This design was run with modified .lib files in place of the original ASAP7 PDK's. Gate delays, capacitances and power were changed (see the excerpt below), so these are not the results of the original ASAP7. The PDK's .lef, .gds and wire RC files are unchanged.

[src/rtl/slink_crc_append_seq.sv]
// S-Link TX CRC appender: forwards payload bytes and appends CRC-16/MCRF4XX, LSB first.
// Optional CRC error injection is compiled in with `define SLINK_CRC_SEQ_ERR_INJ_EN.
module slink_crc_append_seq #(
   parameter int unsigned CNT_W    = 16,
   parameter logic [15:0] CRC_INIT = 16'hFFFF
) (
   input  logic             clk,
   input  logic             reset,
   input  logic             enable,
   input  logic             s_valid,
   output logic             s_ready,
   input  logic [7:0]       s_data,
   input  logic             s_sop,
   input  logic             s_eop,
   output logic             m_valid,
   input  logic             m_ready,
   output logic [7:0]       m_data,
   output logic             m_sop,
   output logic             m_eop,
   output logic [15:0]      crc_out,
   output logic             crc_done,
   output logic [CNT_W-1:0] pkt_count,
   output logic [CNT_W-1:0] byte_count,
`ifdef SLINK_CRC_SEQ_ERR_INJ_EN
   input  logic             err_inj,
`endif
   output logic             proto_err
);

   typedef enum logic [1:0] {StIdle, StPayload, StCrcLo, StCrcHi} state_e;

   state_e      state_q;
   logic [15:0] crc_q;
   logic        inj_q;
   logic        inj_in;
   logic        s_fire;
   logic [15:0] crc_prev;
   logic [15:0] crc_next;

`ifdef SLINK_CRC_SEQ_ERR_INJ_EN
   assign inj_in = err_inj;
`else
   assign inj_in = 1'b0;
`endif

   // Byte-wise reflected CRC-16 (poly 0x8408), the engine's crc_in8 path.
   function automatic logic [15:0] crc_in8(input logic [15:0] prev, input logic [7:0] data);
      logic [15:0] c;
      c = prev ^ {8'h00, data};
      for (int i = 0; i < 8; i++) begin
         c = c[0] ? ((c >> 1) ^ 16'h8408) : (c >> 1);
      end
      return c;
   endfunction

   assign s_fire   = s_valid & s_ready;
   assign crc_prev = (state_q == StIdle) ? CRC_INIT : crc_q;
   assign crc_next = crc_in8(crc_prev, s_data);

   always_comb begin
      s_ready = 1'b0;
      m_valid = 1'b0;
      m_data  = s_data;
      m_sop   = 1'b0;
      m_eop   = 1'b0;
      if (!reset) begin
         unique case (state_q)
            StIdle: begin
               s_ready = m_ready & enable;
               // Non-SOP bytes in IDLE are swallowed, never presented downstream.
               m_valid = s_valid & enable & s_sop;
               m_sop   = s_valid & enable & s_sop;
            end
            StPayload: begin
               s_ready = m_ready;
               m_valid = s_valid;
            end
            StCrcLo: begin
               m_valid = 1'b1;
               m_data  = crc_q[7:0] ^ {7'b0, inj_q};
            end
            StCrcHi: begin
               m_valid = 1'b1;
               m_data  = crc_q[15:8];
               m_eop   = 1'b1;
            end
            default: ;
         endcase
      end
   end

   always_ff @(posedge clk or posedge reset) begin
      if (reset) begin
         state_q    <= StIdle;
         crc_q      <= CRC_INIT;
         inj_q      <= 1'b0;
         crc_out    <= 16'h0000;
         crc_done   <= 1'b0;
         proto_err  <= 1'b0;
         pkt_count  <= '0;
         byte_count <= '0;
      end else begin
         crc_done  <= 1'b0;
         proto_err <= 1'b0;
         unique case (state_q)
            StIdle: begin
               if (s_fire) begin
                  if (s_sop) begin
                     crc_q      <= crc_next;
                     inj_q      <= inj_in;
                     byte_count <= CNT_W'(1);
                     state_q    <= s_eop ? StCrcLo : StPayload;
                  end else begin
                     proto_err <= 1'b1;
                  end
               end
            end
            StPayload: begin
               if (s_fire) begin
                  crc_q <= crc_next;
                  if (byte_count != {CNT_W{1'b1}}) begin
                     byte_count <= byte_count + CNT_W'(1);
                  end
                  if (s_sop) begin
                     proto_err <= 1'b1;
                  end
                  if (s_eop) begin
                     state_q <= StCrcLo;
                  end
               end
            end
            StCrcLo: begin
               if (m_ready) begin
                  state_q <= StCrcHi;
               end
            end
            StCrcHi: begin
               if (m_ready) begin
                  crc_out   <= crc_q ^ {15'b0, inj_q};
                  crc_done  <= 1'b1;
                  pkt_count <= pkt_count + CNT_W'(1);
                  state_q   <= StIdle;
               end
            end
            default: state_q <= StIdle;
         endcase
      end
   end

endmodule
[config.mk]
export PLATFORM = asap7
export DESIGN_NAME = slink_crc_append_seq
export DESIGN_NICKNAME = d
export VERILOG_FILES = /design/src/rtl/slink_crc_append_seq.sv
export SDC_FILE = /design/constraint.sdc
export NUM_CORES = 1
export LEC_CHECK = 0
export BUFFER_PORTS_ARGS = -buffer_cell BUFx4_ASAP7_75t_R
export CAP_MARGIN = 30
export CORE_MARGIN = 1.5
export CORE_UTILIZATION = 52
export CORNER = TC
export CTS_CLUSTER_DIAMETER = 8
export CTS_CLUSTER_SIZE = 24
export DETAILED_ROUTE_END_ITERATION = 16
export GPL_ROUTABILITY_DRIVEN = 0
export MAX_ROUTING_LAYER = M5
export PLACE_DENSITY_LB_ADDON = 0.15
export SLEW_MARGIN = 20
export SYNTH_ARGS = -nofsm -noshare
export SYNTH_HDL_FRONTEND = slang
export SYNTH_SLANG_ARGS = --single-unit
export TC_NLDM_LIB_FILES = /design/modified/asap7sc7p5t_AO_RVT_TT_nldm_211120.lib /design/modified/asap7sc7p5t_INVBUF_RVT_TT_nldm_220122.lib /design/modified/asap7sc7p5t_OA_RVT_TT_nldm_211120.lib /design/modified/asap7sc7p5t_SIMPLE_RVT_TT_nldm_211120.lib /design/modified/asap7sc7p5t_SEQ_RVT_TT_nldm_220123.lib
[constraint.sdc]
# times in ps, capacitances in fF
create_clock -name clk -period 1300 [get_ports clk]
set_input_delay 390 -clock clk [delete_from_list [all_inputs] [get_ports clk]]
set_output_delay 390 -clock clk [all_outputs]
set_load 2 [all_outputs]
[asap7_excerpts/config.mk]
# From asap7/config.mk (excerpt)
# The design's config.mk overrides what is set with ?=.
export DONT_USE_CELLS          = *x1p*_ASAP7* *xp*_ASAP7*
export DONT_USE_CELLS          += SDF* ICG*
export IO_PLACER_H             ?= M4
export IO_PLACER_V             ?= M5
export MIN_ROUTING_LAYER       ?= M2
export MIN_CLK_ROUTING_LAYER   ?= M4
export MAX_ROUTING_LAYER       ?= M7
[asap7_excerpts/tech.lef]
# From asap7/lef/asap7_tech_1x_201209.lef (excerpt)
LAYER M2
  TYPE ROUTING ;
  DIRECTION HORIZONTAL ;
  WIDTH 0.018 ;
  PITCH 0.045 0.036 ;
END M2
LAYER M3
  TYPE ROUTING ;
  DIRECTION VERTICAL ;
  PITCH 0.036 ;
  WIDTH 0.018 ;
END M3
LAYER M4
  TYPE ROUTING ;
  DIRECTION HORIZONTAL ;
  PITCH 0.048 ;
  WIDTH 0.024 ;
END M4
LAYER M5
  TYPE ROUTING ;
  DIRECTION VERTICAL ;
  PITCH 0.048 ;
  WIDTH 0.024 ;
END M5
LAYER M6
  TYPE ROUTING ;
  DIRECTION HORIZONTAL ;
  PITCH 0.064 ;
  WIDTH 0.032 ;
END M6
LAYER M7
  TYPE ROUTING ;
  DIRECTION VERTICAL ;
  PITCH 0.064 ;
  WIDTH 0.032 ;
  TYPE ROUTING ;
  DIRECTION VERTICAL ;
END M7
# From asap7/lef/asap7sc7p5t_28_R_1x_220121a.lef (excerpt)
SITE asap7sc7p5t
  CLASS CORE ;
  SIZE 0.054 BY 0.270 ;
END asap7sc7p5t
[asap7_excerpts/setRC.tcl]
# From asap7/setRC.tcl (excerpt)
# kohm/um and fF/um, for estimates until the routed wires are extracted.
set_layer_rc -layer M2 -resistance 4.62311E-02 -capacitance 1.84542E-01
set_layer_rc -layer M3 -resistance 3.63251E-02 -capacitance 1.53955E-01
set_layer_rc -layer M4 -resistance 2.03083E-02 -capacitance 1.89434E-01
set_layer_rc -layer M5 -resistance 1.93005E-02 -capacitance 1.71593E-01
set_layer_rc -layer M6 -resistance 1.18619E-02 -capacitance 1.76146E-01
set_layer_rc -layer M7 -resistance 1.25311E-02 -capacitance 1.47030E-01
set_wire_rc -signal -resistance 3.23151E-02 -capacitance 1.73323E-01
set_wire_rc -clock -resistance 5.13971E-02 -capacitance 1.44549E-01
[asap7_excerpts/modified/cells.lib]
/* modified .lib: these are not the original PDK's values */
/* An excerpt, not the whole library; the values are the modified ones that the flow read. Cells:
   for some kinds of gate, the type with the most total area after synthesis (run 1). It also covers
   part of the worst setup path after synthesis (run 1). Some of that path's arcs have their delay
   table, with only the index points near the path's slews and loads. Of an arc's conditions, only
   those that set its delay on the path are kept. The other tables are samples, cut to their first
   index points. All files have the units and conditions of the first. Everything else is left out.
   */
/* /design/modified/asap7sc7p5t_AO_RVT_TT_nldm_211120.lib (modified) */
library (asap7sc7p5t_AO_RVT_TT_nldm_211120) {
  delay_model : table_lookup;
  capacitive_load_unit (1,ff);
  leakage_power_unit : "1pW";
  time_unit : "1ps";
  voltage_unit : "1V";
  input_threshold_pct_fall : 50;
  input_threshold_pct_rise : 50;
  nom_voltage : 0.7;
  output_threshold_pct_fall : 50;
  output_threshold_pct_rise : 50;
  slew_lower_threshold_pct_fall : 10;
  slew_lower_threshold_pct_rise : 10;
  slew_upper_threshold_pct_fall : 90;
  slew_upper_threshold_pct_rise : 90;
  lu_table_template (delay_template_7x7_x1) {
    variable_1 : input_net_transition;
    variable_2 : total_output_net_capacitance;
  }
  cell (AO21x1_ASAP7_75t_R) {
    area : 0.08748;
    leakage_power () {
      value : 67.9465;
    }
    pin (Y) {
      direction : output;
      function : "(A1 * A2) + (B)";
    }
    pin (A1) {
      direction : input;
      capacitance : 0.567145;
      rise_capacitance : 0.567145;
      fall_capacitance : 0.558429;
    }
    pin (A2) {
      direction : input;
      capacitance : 0.58142;
      rise_capacitance : 0.58142;
      fall_capacitance : 0.581002;
    }
    pin (B) {
      direction : input;
      capacitance : 0.582152;
      rise_capacitance : 0.5758;
      fall_capacitance : 0.582152;
    }
  }
  cell (AO221x1_ASAP7_75t_R) {
    area : 0.1458;
    pin (Y) {
      direction : output;
      function : "(A1 * A2) + (B1 * B2) + (C)";
      timing () {
        related_pin : "C";
        timing_sense : positive_unate;
        timing_type : combinational;
        when : "(A1 * !A2 * !B1 * !B2)";
        cell_rise (delay_template_7x7_x1) {
          index_1 ("10, 20, 40");
          index_2 ("1.44, 2.88");
          values ( \
            "27.3407, 34.4983", \
            "31.3544, 38.5081", \
            "38.1608, 45.38" \
          );
        }
      }
    }
    pin (A1) {
      direction : input;
      capacitance : 0.481348;
      rise_capacitance : 0.474219;
      fall_capacitance : 0.481348;
    }
    pin (A2) {
      direction : input;
      capacitance : 0.446358;
      rise_capacitance : 0.4441;
      fall_capacitance : 0.446358;
    }
    pin (B1) {
      direction : input;
      capacitance : 0.528193;
      rise_capacitance : 0.527998;
      fall_capacitance : 0.528193;
    }
    pin (B2) {
      direction : input;
      capacitance : 0.494653;
      rise_capacitance : 0.494653;
      fall_capacitance : 0.488993;
    }
    pin (C) {
      direction : input;
      capacitance : 0.491291;
      rise_capacitance : 0.484757;
      fall_capacitance : 0.491291;
    }
  }
}
/* /design/modified/asap7sc7p5t_INVBUF_RVT_TT_nldm_220122.lib (modified) */
library (asap7sc7p5t_INVBUF_RVT_TT_nldm_211120) {
  lu_table_template (delay_template_7x7_x1) {
    variable_1 : input_net_transition;
    variable_2 : total_output_net_capacitance;
  }
  cell (BUFx2_ASAP7_75t_R) {
    area : 0.0729;
    leakage_power () {
      value : 77.7628;
    }
    pin (Y) {
      direction : output;
      function : "A";
      timing () {
        related_pin : "A";
        timing_sense : positive_unate;
        timing_type : combinational;
        cell_rise (delay_template_7x7_x1) {
          index_1 ("5, 10, 20");
          index_2 ("1.44, 2.88");
          values ( \
            "26.9084, 32.1767", \
            "29.733, 34.8906", \
            "34.8661, 40.0586" \
          );
        }
      }
    }
    pin (A) {
      direction : input;
      capacitance : 0.55565;
      rise_capacitance : 0.55565;
      fall_capacitance : 0.555599;
    }
  }
  cell (INVx1_ASAP7_75t_R) {
    area : 0.04374;
    leakage_power () {
      value : 37.8575;
    }
    pin (Y) {
      direction : output;
      function : "!A";
      timing () {
        related_pin : "A";
        timing_sense : negative_unate;
        timing_type : combinational;
        cell_rise (delay_template_7x7_x1) {
          index_1 ("5, 10");
          index_2 ("23.04, 46.08");
          values ( \
            "164.497, 321.505", \
            "167.419, 324.42" \
          );
        }
      }
    }
    pin (A) {
      direction : input;
      capacitance : 0.582732;
      rise_capacitance : 0.582732;
      fall_capacitance : 0.582468;
    }
  }
}
/* /design/modified/asap7sc7p5t_OA_RVT_TT_nldm_211120.lib (modified) */
library (asap7sc7p5t_OA_RVT_TT_nldm_211120) {
  lu_table_template (delay_template_7x7_x1) {
    variable_1 : input_net_transition;
    variable_2 : total_output_net_capacitance;
  }
  power_lut_template (power_template_7x7_x1) {
    variable_1 : input_transition_time;
    variable_2 : total_output_net_capacitance;
  }
  cell (OA21x2_ASAP7_75t_R) {
    area : 0.10206;
    leakage_power () {
      value : 106.693;
    }
    pin (Y) {
      direction : output;
      function : "(A1 * B) + (A2 * B)";
      timing () {
        related_pin : "A1";
        timing_sense : positive_unate;
        timing_type : combinational;
        cell_rise (delay_template_7x7_x1) {
          index_1 ("5, 10, 20");
          index_2 ("1.44, 2.88");
          values ( \
            "29.4489, 34.5978", \
            "31.5722, 36.7177", \
            "36.1939, 41.2612" \
          );
        }
      }
      internal_power () {
        related_pin : "B";
        when : "(!A1 * A2)";
        rise_power (power_template_7x7_x1) {
          index_1 ("5, 10");
          index_2 ("1.44, 2.88, 5.76");
          values ( \
            "0.216256, 0.226707, 0.23731", \
            "0.211646, 0.221781, 0.232655" \
          );
        }
      }
    }
    pin (A1) {
      direction : input;
      capacitance : 0.593512;
      rise_capacitance : 0.585445;
      fall_capacitance : 0.593512;
    }
    pin (A2) {
      direction : input;
      capacitance : 0.625833;
      rise_capacitance : 0.624799;
      fall_capacitance : 0.625833;
    }
    pin (B) {
      direction : input;
      capacitance : 0.61274;
      rise_capacitance : 0.61274;
      fall_capacitance : 0.604669;
    }
  }
}
/* /design/modified/asap7sc7p5t_SIMPLE_RVT_TT_nldm_211120.lib (modified) */
library (asap7sc7p5t_SIMPLE_RVT_TT_nldm_211120) {
  lu_table_template (delay_template_7x7_x1) {
    variable_1 : input_net_transition;
    variable_2 : total_output_net_capacitance;
  }
  power_lut_template (power_template_7x7_x1) {
    variable_1 : input_transition_time;
    variable_2 : total_output_net_capacitance;
  }
  cell (AND2x2_ASAP7_75t_R) {
    area : 0.08748;
    leakage_power () {
      value : 160.271;
    }
    pin (Y) {
      direction : output;
      function : "(A * B)";
      timing () {
        related_pin : "A";
        timing_sense : positive_unate;
        timing_type : combinational;
        cell_rise (delay_template_7x7_x1) {
          index_1 ("160, 320");
          index_2 ("1.44, 2.88");
          values ( \
            "41.4121, 45.5596", \
            "50.4704, 55.0379" \
          );
        }
      }
    }
    pin (A) {
      direction : input;
      capacitance : 0.512326;
      rise_capacitance : 0.512326;
      fall_capacitance : 0.498309;
    }
    pin (B) {
      direction : input;
      capacitance : 0.557901;
      rise_capacitance : 0.557586;
      fall_capacitance : 0.557901;
    }
  }
  cell (AND4x1_ASAP7_75t_R) {
    area : 0.10206;
    pin (Y) {
      direction : output;
      function : "(A * B * C * D)";
      timing () {
        related_pin : "C";
        timing_sense : positive_unate;
        timing_type : combinational;
        cell_rise (delay_template_7x7_x1) {
          index_1 ("10, 20, 40");
          index_2 ("1.44, 2.88");
          values ( \
            "35.67, 42.9306", \
            "37.5643, 44.8177", \
            "41.0805, 48.371" \
          );
        }
      }
    }
    pin (A) {
      direction : input;
      capacitance : 0.630297;
      rise_capacitance : 0.629071;
      fall_capacitance : 0.630297;
    }
    pin (B) {
      direction : input;
      capacitance : 0.585672;
      rise_capacitance : 0.585672;
      fall_capacitance : 0.573639;
    }
    pin (C) {
      direction : input;
      capacitance : 0.582262;
      rise_capacitance : 0.582262;
      fall_capacitance : 0.568255;
    }
    pin (D) {
      direction : input;
      capacitance : 0.601846;
      rise_capacitance : 0.601846;
      fall_capacitance : 0.58809;
    }
  }
  cell (NAND2x1_ASAP7_75t_R) {
    area : 0.08748;
    leakage_power () {
      value : 105.833;
    }
    pin (Y) {
      direction : output;
      function : "(!A) + (!B)";
      timing () {
        related_pin : "A";
        timing_sense : negative_unate;
        timing_type : combinational;
        cell_rise (delay_template_7x7_x1) {
          index_1 ("5, 10, 20");
          index_2 ("0.72, 1.44");
          values ( \
            "18.6788, 24.0143", \
            "21.7665, 27.2772", \
            "28.3513, 33.7581" \
          );
        }
      }
    }
    pin (A) {
      direction : input;
      capacitance : 1.44567;
      rise_capacitance : 1.44567;
      fall_capacitance : 1.3928;
    }
    pin (B) {
      direction : input;
      capacitance : 1.44588;
      rise_capacitance : 1.44371;
      fall_capacitance : 1.44588;
    }
  }
  cell (NOR2x1_ASAP7_75t_R) {
    area : 0.08748;
    leakage_power () {
      value : 48.4171;
    }
    pin (Y) {
      direction : output;
      function : "(!A * !B)";
      timing () {
        related_pin : "A";
        timing_sense : negative_unate;
        timing_type : combinational;
        cell_rise (delay_template_7x7_x1) {
          index_1 ("5, 10, 20");
          index_2 ("0.72, 1.44");
          values ( \
            "13.1046, 17.066", \
            "15.2276, 19.2204", \
            "18.5984, 23.0413" \
          );
        }
      }
    }
    pin (A) {
      direction : input;
      capacitance : 1.19162;
      rise_capacitance : 1.14685;
      fall_capacitance : 1.19162;
    }
    pin (B) {
      direction : input;
      capacitance : 1.21044;
      rise_capacitance : 1.21044;
      fall_capacitance : 1.2075;
    }
  }
  cell (OR3x1_ASAP7_75t_R) {
    area : 0.08748;
    leakage_power () {
      value : 57.2962;
    }
    pin (Y) {
      direction : output;
      function : "(A) + (B) + (C)";
      timing () {
        related_pin : "A";
        timing_sense : positive_unate;
        timing_type : combinational;
        cell_rise (delay_template_7x7_x1) {
          index_1 ("5, 10");
          index_2 ("0.72, 1.44, 2.88");
          values ( \
            "23.5493, 28.966, 39.2598", \
            "26.5153, 31.9218, 42.2318" \
          );
        }
      }
    }
    pin (A) {
      direction : input;
      capacitance : 0.739386;
      rise_capacitance : 0.739386;
      fall_capacitance : 0.736765;
    }
    pin (B) {
      direction : input;
      capacitance : 0.691328;
      rise_capacitance : 0.677179;
      fall_capacitance : 0.691328;
    }
    pin (C) {
      direction : input;
      capacitance : 0.691685;
      rise_capacitance : 0.676216;
      fall_capacitance : 0.691685;
    }
  }
  cell (TIEHIx1_ASAP7_75t_R) {
    area : 0.04374;
    leakage_power () {
      value : 0.850528;
    }
    pin (H) {
      direction : output;
      function : "1";
    }
  }
  cell (XNOR2x2_ASAP7_75t_R) {
    area : 0.16038;
    leakage_power () {
      value : 210.518;
    }
    pin (Y) {
      direction : output;
      function : "(A * B) + (!A * !B)";
      timing () {
        related_pin : "A";
        timing_sense : positive_unate;
        timing_type : combinational;
        when : "B";
        cell_rise (delay_template_7x7_x1) {
          index_1 ("5, 10, 20");
          index_2 ("1.44, 2.88, 5.76");
          values ( \
            "26.5895, 31.0768, 38.7831", \
            "27.9914, 32.4782, 40.1859", \
            "30.7212, 35.1931, 42.8721" \
          );
        }
      }
      internal_power () {
        related_pin : "B";
        when : "!A";
        rise_power (power_template_7x7_x1) {
          index_1 ("5, 10");
          index_2 ("1.44, 2.88, 5.76");
          values ( \
            "0.528866, 0.537331, 0.545649", \
            "0.524591, 0.532705, 0.540718" \
          );
        }
      }
    }
    pin (A) {
      direction : input;
      capacitance : 1.06992;
      rise_capacitance : 1.06523;
      fall_capacitance : 1.06992;
    }
    pin (B) {
      direction : input;
      capacitance : 1.03438;
      rise_capacitance : 1.03438;
      fall_capacitance : 0.919347;
    }
  }
}
/* /design/modified/asap7sc7p5t_SEQ_RVT_TT_nldm_220123.lib (modified) */
library (asap7sc7p5t_SEQ_RVT_TT_nldm_220123) {
  lu_table_template (delay_template_7x7) {
    variable_1 : input_net_transition;
    variable_2 : total_output_net_capacitance;
  }
  power_lut_template (passive_power_template_7x1) {
    variable_1 : input_transition_time;
  }
  cell (DFFASRHQNx1_ASAP7_75t_R) {
    area : 0.37908;
    leakage_power () {
      value : 285.669;
    }
    pin (QN) {
      direction : output;
      function : "IQN";
      timing () {
        related_pin : "CLK";
        timing_sense : non_unate;
        timing_type : rising_edge;
        cell_rise (delay_template_7x7) {
          index_1 ("5, 10, 20");
          index_2 ("0.72, 1.44");
          values ( \
            "72.8261, 80.1911", \
            "75.2752, 82.6378", \
            "80.0399, 87.427" \
          );
        }
      }
    }
    pin (CLK) {
      direction : input;
      capacitance : 0.45827;
      rise_capacitance : 0.45827;
      fall_capacitance : 0.456485;
      internal_power () {
        when : "(!D * !RESETN * !SETN * !QN)";
        rise_power (passive_power_template_7x1) {
          index_1 ("5, 10, 20");
          values ( \
            "0.443243, 0.438419, 0.430318" \
          );
        }
      }
    }
    pin (D) {
      direction : input;
      capacitance : 0.556062;
      rise_capacitance : 0.556062;
      fall_capacitance : 0.553167;
    }
    pin (RESETN) {
      direction : input;
      capacitance : 0.732392;
      rise_capacitance : 0.732392;
      fall_capacitance : 0.729951;
    }
    pin (SETN) {
      direction : input;
      capacitance : 1.06866;
      rise_capacitance : 1.06647;
      fall_capacitance : 1.06866;
    }
    ff (IQN,IQNN) {
      clear : "!SETN";
      clocked_on : "CLK";
      next_state : "!D";
      preset : "!RESETN";
    }
  }
}
Results with the modified .lib:
# The excerpt's cells in the synthesized netlist (run 1)
[synth_cell_usage]
columns = ["cell", "n", "total_area_um2"]
rows = [
  ["DFFASRHQNx1", 68, 25.777],
  ["XNOR2x2", 28, 4.491],
  ["OA21x2", 36, 3.674],
  ["NAND2x1", 41, 3.587],
  ["INVx1", 69, 3.018],
  ["AND2x2", 23, 2.012],
  ["AO21x1", 22, 1.925],
  ["OR3x1", 22, 1.925],
  ["BUFx2", 23, 1.677],
  ["NOR2x1", 11, 0.962],
  ["AO221x1", 4, 0.583],
  ["AND4x1", 5, 0.510],
  ["TIEHIx1", 1, 0.044],
  ["types not in the excerpt (22)", 95, 11.897],
  ["total", 448, 62.082],
]

# Slew, load and delay along the worst setup path after synthesis (run 1)
# Ideal clock, no wire load.
[synth_launch]
path_type = "input -> output"
input_arrival_ps = 390.0
[synth_path_arcs]
columns = ["cell", "arc", "edge_in_out", "input_slew_ps", "fanout", "load_cap_fF", "cell_delay_ps", "out_arrival_ps"]
rows = [
  ["INVx1", "A to Y", "fall to rise", 0.0, 73, 58.56, 403.6, 793.6],
  ["AND2x2", "A to Y", "rise to rise", 884.2, 4, 2.06, 85.0, 878.6],
  ["AND4x1", "C to Y", "rise to rise", 33.8, 2, 2.48, 45.3, 923.9],
  ["AO221x1", "C to Y", "rise to rise", 31.1, 1, 2.00, 37.9, 961.8],
]
[synth_capture]
arrival_ps = 961.8
required_time_ps = 910.0
path_slack_ps = -51.8

Results with the modified .lib:
==> results of run 1 <==
area by class of cell:
class,instances,area share
clock buffer,11,0.0172
clock inverter,5,0.00541
inverter,69,0.0408
multi-input combinational,282,0.411
sequential,68,0.342
tap,80,0.0309
tie,68,0.0394
timing repair buffer,85,0.114
metal layers:
metal	track usage	up-vias
M6	-	0
M5	0.0311	0
M3	0.157	259
M2	0.173	2377
M1	-	1687
M7	-	-
M4	0.0161	67
worst max-delay path by stage:
stage                                start   endpoint  cells after the start
global route                         reset    m_valid                      6
finish                               reset    m_valid                      6
floorplan                            reset    m_valid                      4
CTS                 state_q[0]$_DFFE_PP0P_  m_data[4]                      6
detailed placement                   reset    m_valid                      6
global placement                     reset    m_valid                      6
cells in the mapped netlist:
master	n	share of area
NOR3x1	1	0.0026
NAND2x1	41	0.058
OR5x1	6	0.011
AND4x1	5	0.0082
OR3x2	1	0.0016
NOR2x1	11	0.016
DFFASRHQNx1	68	0.42
OR3x1	22	0.031
OR4x1	5	0.0082
XOR2x2	13	0.034
OR5x2	1	0.0021
AOI21x1	4	0.0075
BUFx3	3	0.0042
OA22x2	2	0.0047
OR4x2	3	0.0056
AND2x2	23	0.032
OR2x2	5	0.0070
AOI211x1	1	0.0028
AO221x1	4	0.0094
OAI22x1	8	0.019
BUFx8	1	0.0028
OA31x2	1	0.0035
AO211x2	2	0.0075
OAI21x1	6	0.011
OA211x2	18	0.034
TIEHIx1	1	0.00070
XNOR2x2	28	0.072
BUFx6f	1	0.0023
OA21x2	36	0.059
AND5x1	2	0.0038
AO32x1	2	0.0038
BUFx2	23	0.027
INVx1	69	0.049
AO21x1	22	0.031
AND3x1	9	0.013
per-stage QoR:
| step | power, uW | cell area, um^2 | util | setup slack [ps] | instances |
|---|---|---|---|---|---|
| finish | 470 | 75.4 | 0.640 | 241 | 668 |
| global route | 484 | 75.4 | 0.640 | 226 | 668 |
| global placement | 420 | 73.3 | 0.623 | 242 | 648 |
| CTS | 470 | 75.2 | 0.638 | 223 | 666 |
| floorplan | 367 | 65.0 | - | 175 | 515 |
| detailed placement | 422 | 73.5 | 0.624 | 239 | 650 |
registers in the layout (all words and copies together), names as in the netlist:
name and count:
byte_count 16, crc_out 16, crc_q 16, pkt_count 16, state_q 2, crc_done 1, proto_err 1
kinds of logic (layout without fill, tap and decap cells):
group                     Yosys count  in the layout  share of synthesized area
buffers and inverters              97            170                     0.0850
and+or+nand+nor                   135            135                      0.200
other                               1             68                   0.000705
xor gates and xnor gates           41             41                      0.106
AOI/OAI and AO/OA                 106            106                      0.193
DFF                                68             68                      0.415
where the power goes:
group	leakage, uW	internal (uW)	switching, uW
logic	0.0287	146	88.7
registers	0.0118	153	32.2
clock network	0.00126	27.6	22.5
worst reg2reg max path: stages, from the launching register on:
cell and delay, ps:
DFFASRHQNx1 121, OR5x1 135, OR2x2 101, OR3x1 149, NAND2x1 104, BUFx3 69
OA21x2 41
==> metrics.md, run 1 <==
| Metric | Value |
|---|---|
| Status | complete, no violations |
| Final Critical Period | 1059 ps |
| Final-report setup violation count | 0 |
| Top Family by Delay on Critical Path | buffers and inverters |
| Worst clock skew on the final layout | 6.89 ps |
| Port Buffer Count | 76 |
| Maximum count of clock buffers along a single path | 2 |
| Cell chosen for the clock root | BUFx4 |
| Largest voltage drop on the vdd net | 2.70 mV |
| Synthesized area per cell | 0.139 um^2 |
| Sequential element share of the synthesized area | 0.415 |
| Maximum number of pins on one net before global-route repair | 40 |
| Total die area | 194 um^2 |
| Number of cells on the worst reg-to-reg path | 6 |
| Slowest stage cell on the critical path | INVx4 |
| Setup fix buffers added after clock tree synthesis | 0 |
| Global-route wire length before repair | 1970 um |
| Final HPWL DP | 941 um |
| Most common cell after layout, fill and taps aside | BUFx4 |
| Slew margin rel. | 0.321 |
| Number of register bits inferred by synthesis | 68 |
| Crit path largest cell delay | 75 ps |
| Critical Path Source Type | input port |
| Max-slew violation count | 0 |
| Remaining number of nets flagged by the antenna check after routing | 0 |
| Detail-routed net length per standard cell | 1.83 um |
| M2 routed wirelength after detailed routing | 468 um |
| Count of hold-fix buffers inserted at cts | 0 |
| Setup TNS after final layout | 0 ps |
| Total Routing Usage GR | 0.101 |
| Clock edge transition at the registers on the reported setup and hold paths | 34 ps |
| DRT Wirelength | 1220 um |
| Required time of the worst setup path | 910 ps |
| Max-cap violations | 0 |
| Starting utilization of the core area | 0.527 |
| # H-tree levels | 3 |
| Unrepaired setup endpoints after global routing | false |
| Sequential cell area | 25.8 um^2 |
| Footprint of the multi-input gates | 31.0 um^2 |
| TritonCTS Buffers | 9 |
| Overall die height | 13.9 um |
| CTS Sinks | 68 |
| Leakage power | 0.0418 uW |
| Top Metal Used | M5 |
| Cell breakdown of the critical path | BUFx4, INVx4, AND2x2, AND4x1, AO221x1, BUFx4 |
| Area inside the core boundary | 118 um^2 |
| Number of ports placed on the die boundary | 77 |
| Yosys warns | 1 |
| Register-to-Register Setup Slack | 562 ps |
| Worst min-delay path endpoint | byte_count[6]$_DFFE_PP0P_ |
| First DRT Iteration DRCs | 108 |
| Sum of M4 wire segment lengths after detailed routing | 90 um |
| DRC violations left | 0 |
| Skew-Pair Late Insertion Delay | 104 ps |
| Post-Syn Area | 62.1 um^2 |
| Total M3 wirelength after detailed routing | 604 um |
| Commonest cells after routing, fill and taps aside | BUFx4, DFFASRHQNx1, TIEHIx1 |
| Total power density per cell area | 6230 mW/mm^2 |
| Crit path DAT | 669 ps |
| Setup Crit Path Kind | in2out |
| Routed via count divided by cell count | 6.57 |
| Hold slack final | 89.0 ps |
| Filler Cell Count | 663 |
| Syn-to-layout area delta | 21.5% |
| Worst Hold Path Cells | 1 |
| Via count of the first global-routing pass | 4,131 |
| Floorplan die width | 13.9 um |
| Post-cts gate resize count | 0 |
| Global route overflow | 0 |
| Startpoint of the worst register-to-register path | byte_count[1]$_DFFE_PP0P_ |
| Number of distinct library cells after synthesis | 35 |
| Most frequent CP cell | BUFx4 |
| Total number of vias | 4,390 |
| Maximum clock frequency | 944 MHz |
| Number of iterations in the first detailed-routing pass | 4 |
| Final count of hold timing violations | 0 |
| Share of layout cells above drive strength 1 | 0.401 |
| Final nets | 598 |
| Count of buffering cells on the critical path with inverters included | 3 |
| Crit-path max FO | 39 |
| Cells after synthesis | 448 |
| Hold WC Path Type | reg2reg |
| Share of the cycle needed by the critical path after routing | 0.815 |
| TritonCTS clock tree | built |
| Start point of the worst hold path | byte_count[6]$_DFFE_PP0P_ |
| Number of placement rows | 40 |
| Number of diodes added for antenna fixing | 0 |
| Crit. End Element | primary output |
| Slew at the pin closest to its max-slew limit | 217 ps |
| Worst R2R End | byte_count[0]$_DFFE_PP0P_ |
Power figures use the tool's default switching activity.
==> inputs of run 2 (changes only) <==
Clock period 1300 ps to 870 ps, I/O delays scaled along.
Results with the modified .lib:
==> metrics.md, run 2 (same netlist as run 1, synthesis figures left out) <==
| Metric | Value |
|---|---|
| Final Critical Period | 792 ps |
| DRC violations left | 0 (unchanged) |
| Syn-to-layout area delta | 22.6% |
| # H-tree levels | 3 (unchanged) |
| Overall die height | 13.9 um (unchanged) |
| Slew at the pin closest to its max-slew limit | 241 ps (+23.8 ps) |
| Leakage power | 0.0425 uW (+1.7%) |
| Final count of hold timing violations | 0 (unchanged) |
| Slew margin rel. | 0.247 (-0.0743) |
| Cell chosen for the clock root | BUFx4 |
| Required time of the worst setup path | 609 ps (-301 ps) |
| Start point of the worst hold path | byte_count[6]$_DFFE_PP0P_ |
| Commonest cells after routing, fill and taps aside | BUFx4, DFFASRHQNx1, TIEHIx1 |
| Most common cell after layout, fill and taps aside | BUFx4 |
| Count of hold-fix buffers inserted at cts | 0 (unchanged) |
| Crit. End Element | primary output |
| Global-route wire length before repair | 1990 um (+1.1%) |
| Startpoint of the worst register-to-register path | byte_count[1]$_DFFE_PP0P_ |
| Worst clock skew on the final layout | 6.76 ps (-0.133 ps) |
| Crit path DAT | 531 ps (-138 ps) |
| CTS Sinks | 68 (unchanged) |
| TritonCTS Buffers | 9 (unchanged) |
| Port Buffer Count | 76 (unchanged) |
| Status | complete, no violations |
| Filler Cell Count | 664 (+0.15%) |
| Detail-routed net length per standard cell | 1.83 um (+0.20%) |
| Setup fix buffers added after clock tree synthesis | 0 (unchanged) |
| Unrepaired setup endpoints after global routing | false |
| Number of iterations in the first detailed-routing pass | 4 (unchanged) |
| Hold WC Path Type | reg2reg |
| TritonCTS clock tree | built |
| Maximum count of clock buffers along a single path | 2 (unchanged) |
| Maximum number of pins on one net before global-route repair | 47 (+18%) |
| Total power density per cell area | 9300 mW/mm^2 (+49%) |
| Share of the cycle needed by the critical path after routing | 0.910 |
| Clock edge transition at the registers on the reported setup and hold paths | 36 ps (+2 ps) |
| Number of diodes added for antenna fixing | 0 (unchanged) |
| Crit-path max FO | 14 (-64%) |
| Setup Crit Path Kind | reg2out |
| Largest voltage drop on the vdd net | 4.21 mV (+56%) |
| Max-cap violations | 0 (unchanged) |
| Starting utilization of the core area | 0.527 (unchanged) |
| Maximum clock frequency | 1260 MHz |
| Max-slew violation count | 0 (unchanged) |
| Total number of vias | 4,447 (+1.3%) |
| Number of placement rows | 40 (unchanged) |
| Final HPWL DP | 936 um (-0.55%) |
| Remaining number of nets flagged by the antenna check after routing | 0 (unchanged) |
| Skew-Pair Late Insertion Delay | 104 ps (about the same) |
| Critical Path Source Type | flip-flop |
| First DRT Iteration DRCs | 140 (+30%) |
| Via count of the first global-routing pass | 4,109 (-0.53%) |
| Global route overflow | 0 (unchanged) |
| Final standard cell count with taps included and fillers excluded | 671 (+0.45%) |
| Number of ports placed on the die boundary | 77 (unchanged) |
| Worst Setup SP | state_q[0]$_DFFE_PP0P_ |
| Hold slack final | 88.4 ps (-0.663 ps) |
| Setup TNS after final layout | 0 ps (unchanged) |
| Final nets | 601 (+0.50%) |
| Final-report setup violation count | 0 (unchanged) |
| Area inside the core boundary | 118 um^2 (unchanged) |
| Total die area | 194 um^2 (unchanged) |
| Routed via count divided by cell count | 6.63 (+0.85%) |
| Floorplan die width | 13.9 um (unchanged) |
| Share of layout cells above drive strength 1 | 0.404 (+0.00304) |
| Total Routing Usage GR | 0.101 (+0.000516) |
| Post-cts gate resize count | 0 (unchanged) |
| Number of cells after detailed placement | 651 (+0.15%) |
| DRT Wirelength | 1230 um (+0.65%) |
[run 2: cell types whose count changed in the layout (fill, tap and decap cells not counted), sizes merged]
cell,previous run,this run
BUF,96,100
INV,74,73
[run 2: final timing paths]
kind	depth (start not counted)	end	slack [ps]
setup / recovery	5	m_data[1]	78
hold / removal	1	byte_count[6]$_DFFE_PP0P_	88
setup reg to reg	6	byte_count[0]$_DFFE_PP0P_	221
hold reg to reg	1	byte_count[6]$_DFFE_PP0P_	88
max in group asynchronous	4	crc_q[13]$_DFFE_PP1P_	480
min in group asynchronous	2	pkt_count[13]$_DFFE_PP0P_	180
[run 2: layout make-up]
class / count / area, um^2 / area share
multi-input combinational: 282 / 31.0 / 0.407
sequential: 68 / 25.8 / 0.339
timing repair buffer: 88 / 9.10 / 0.120
inverter: 69 / 3.08 / 0.0404
tie: 68 / 2.97 / 0.0391
tap: 80 / 2.33 / 0.0307
clock buffer: 12 / 1.53 / 0.0201
clock inverter: 4 / 0.335 / 0.00441
[run 2: critical path: stages, from the launching register on]
cell	delay, ps
DFFASRHQNx1	97
INVx1	129
NAND2x1	42
OA211x2	83
AO21x1	30
BUFx4	44
[run 2: stage by stage]
stage | setup slack (ps) | total power [uW] | area, um^2 | utilization
after detailed placement | 96.6 | 630 | 73.6 | 0.625
final | 78.1 | 708 | 76.1 | 0.646
after floorplan | 3.04 | 549 | 65.0 | -
after global routing | 56.4 | 728 | 76.1 | 0.646
after global placement | 103 | 627 | 73.6 | 0.625
after CTS | 82.8 | 709 | 75.5 | 0.641
[run 2: power by group]
part	internal (uW)	total [uW]	switching [uW]
Clock	48.7	82.8	34.1
Combinational	217	351	133
Sequential	228	275	46.6
Total	494	708	214
[run 2: metal layers]
layer,wire length [um],track usage
M4,84,0.0181
M5,53,0.0271
M3,598,0.152
M7,0,-
M6,0,-
M2,495,0.183
==> inputs of run 3 (changes only) <==
Settings changed: CTS_BUF_LIST set to BUFx16f_ASAP7_75t_R.
Results with the modified .lib:
==> metrics.md, run 3 (same netlist as run 1, synthesis figures left out) <==
| Metric | Value |
|---|---|
| Detail-routed net length per standard cell | 1.84 um (+0.49%) |
| Crit path largest cell delay | 95 ps (-35 ps) |
| Setup fix buffers added after clock tree synthesis | 0 (unchanged) |
| Setup Crit Path Kind | in2out |
| Total number of vias | 4,423 (-0.54%) |
| Maximum number of pins on one net before global-route repair | 47 (unchanged) |
| Total power density per cell area | 9930 mW/mm^2 (+6.7%) |
| Utilization after layout | 0.659 (+0.0130) |
| Number of diodes added for antenna fixing | 0 (unchanged) |
| Overall die height | 13.9 um (unchanged) |
| Port Buffer Count | 76 (unchanged) |
| DRC violations left | 0 (unchanged) |
| Routed via count divided by cell count | 6.59 (-0.54%) |
| Largest voltage drop on the vdd net | 5.17 mV (+23%) |
| Commonest cells after routing, fill and taps aside | BUFx4, DFFASRHQNx1, TIEHIx1 |
| Most common cell after layout, fill and taps aside | BUFx4 |
| CTS Sinks | 68 (unchanged) |
| Skew-Pair Late Insertion Delay | 79 ps (-26 ps) |
| Worst clock skew on the final layout | 5.61 ps (-1.14 ps) |
| Total die area | 194 um^2 (unchanged) |
| Number of ports placed on the die boundary | 77 (unchanged) |
| Crit path DAT | 518 ps (-13 ps) |
| Most frequent CP cell | BUFx4 |
| Final nets | 601 (unchanged) |
| Count of hold-fix buffers inserted at cts | 0 (unchanged) |
| Final Critical Period | 779 ps (-12.9 ps) |
| Remaining number of nets flagged by the antenna check after routing | 0 (unchanged) |
| Crit-path max FO | 9 (-5) |
| Max-cap violations | 0 (unchanged) |
| Cell chosen for the clock root | BUFx16f |
| First DRT Iteration DRCs | 117 (-16%) |
| Global-route wire length before repair | 2000 um (+0.30%) |
| Number of placement rows | 40 (unchanged) |
| Number of iterations in the first detailed-routing pass | 4 (unchanged) |
| Max-slew violation count | 0 (unchanged) |
| Starting utilization of the core area | 0.527 (unchanged) |
| Via count of the first global-routing pass | 4,109 (unchanged) |
| Final count of hold timing violations | 0 (unchanged) |
| Final standard cell count with taps included and fillers excluded | 671 (unchanged) |
| Unrepaired setup endpoints after global routing | false |
| Share of layout cells above drive strength 1 | 0.404 (unchanged) |
| Slew at the pin closest to its max-slew limit | 242 ps (+0.603 ps) |
| Filler Cell Count | 647 (-2.6%) |
| Cell breakdown of the critical path | BUFx4, NOR2x1, OA211x2, AO21x1, BUFx4 |
| Maximum clock frequency | 1280 MHz (+1.7%) |
| Area inside the core boundary | 118 um^2 (unchanged) |
| Slew margin rel. | 0.245 (-0.00188) |
| Leakage power | 0.0441 uW (+3.8%) |
| Crit. End Element | primary output |
| Hold WC Path Type | reg2reg |
| TritonCTS Buffers | 9 (unchanged) |
| Final HPWL DP | 936 um (unchanged) |
| Total Routing Usage GR | 0.101 (+0.000167) |
| # H-tree levels | 3 (unchanged) |
| Floorplan die width | 13.9 um (unchanged) |
| Slowest stage cell on the critical path | OA211x2 |
| Maximum count of clock buffers along a single path | 2 (unchanged) |
| Syn-to-layout area delta | 25.1% |
| Post-cts gate resize count | 0 (unchanged) |
| Share of the cycle needed by the critical path after routing | 0.895 (-0.0149) |
| Clock edge transition at the registers on the reported setup and hold paths | 17 ps (-19 ps) |
| Number of cells after detailed placement | 651 (unchanged) |
| DRT Wirelength | 1240 um (+0.49%) |
| Critical Path Source Type | input port |
| Setup TNS after final layout | 0 ps (unchanged) |
| Required time of the worst setup path | 609 ps (about the same) |
| Status | complete, no violations |
| TritonCTS clock tree | built |
| Final-report setup violation count | 0 (unchanged) |
| Global route overflow | 0 (unchanged) |
[run 3: path summary, 6_finish.rpt]
kind / startpoint / endpoint / slack, ps / cells after the start
worst max-delay path: reset / m_data[6] / 91 / 5
worst min-delay path: byte_count[6]$_DFFE_PP0P_ / byte_count[6]$_DFFE_PP0P_ / 90 / 1
worst max register to register: byte_count[1]$_DFFE_PP0P_ / byte_count[0]$_DFFE_PP0P_ / 224 / 6
worst min register to register: byte_count[6]$_DFFE_PP0P_ / byte_count[6]$_DFFE_PP0P_ / 90 / 1
max in group asynchronous: reset / crc_q[13]$_DFFE_PP1P_ / 448 / 4
min in group asynchronous: reset / proto_err$_DFF_PP0_ / 214 / 2
[run 3: worst max-delay path: cells and delay by family]
| family | cells | cell delay (ps) |
|---|---|---|
| buf+inv | 2 | 83 |
| simple gates | 1 | 44 |
| compound gates | 2 | 127 |
[run 3: area by class of cell]
cell class | instances | area [um^2] | share of cell area
Sequential cell | 68 | 25.8 | 0.332
Multi-Input combinational cell | 282 | 31.0 | 0.399
Tap cell | 80 | 2.33 | 0.0300
Timing Repair Buffer | 88 | 9.10 | 0.117
Tie cell | 68 | 2.97 | 0.0383
Clock inverter | 7 | 0.510 | 0.00657
Clock buffer | 9 | 2.89 | 0.0372
Inverter | 69 | 3.08 | 0.0396
[run 3: through the flow]
| stage | hold WS (ps) | power, uW | area (um^2) | worst slack, ps |
|---|---|---|---|---|
| floorplan | 87.1 | 549 | 65.0 | 3.04 |
| global placement | 89.6 | 627 | 73.6 | 103 |
| detailed placement | 90.4 | 630 | 73.6 | 96.6 |
| CTS | 90.1 | 772 | 77.0 | 96.8 |
| global route | 93.8 | 792 | 77.6 | 85.4 |
| finish | 89.8 | 771 | 77.6 | 91.1 |
[run 3: per-layer routing]
metal,track usage,vias to the layer above,routed length [um]
M7,-,-,0
M6,-,0,0
M5,0.0259,0,51
M4,0.0183,59,85
M3,0.154,222,600
M2,0.182,2449,499
M1,-,1693,-
[run 3: power breakdown]
group	internal, uW	leakage (uW)	switching [uW]	total [uW]
Sequential	230	0.0118	46.6	277
Clock	102	0.00302	42.1	144
Combinational	217	0.0293	133	350
Total	549	0.0441	222	771
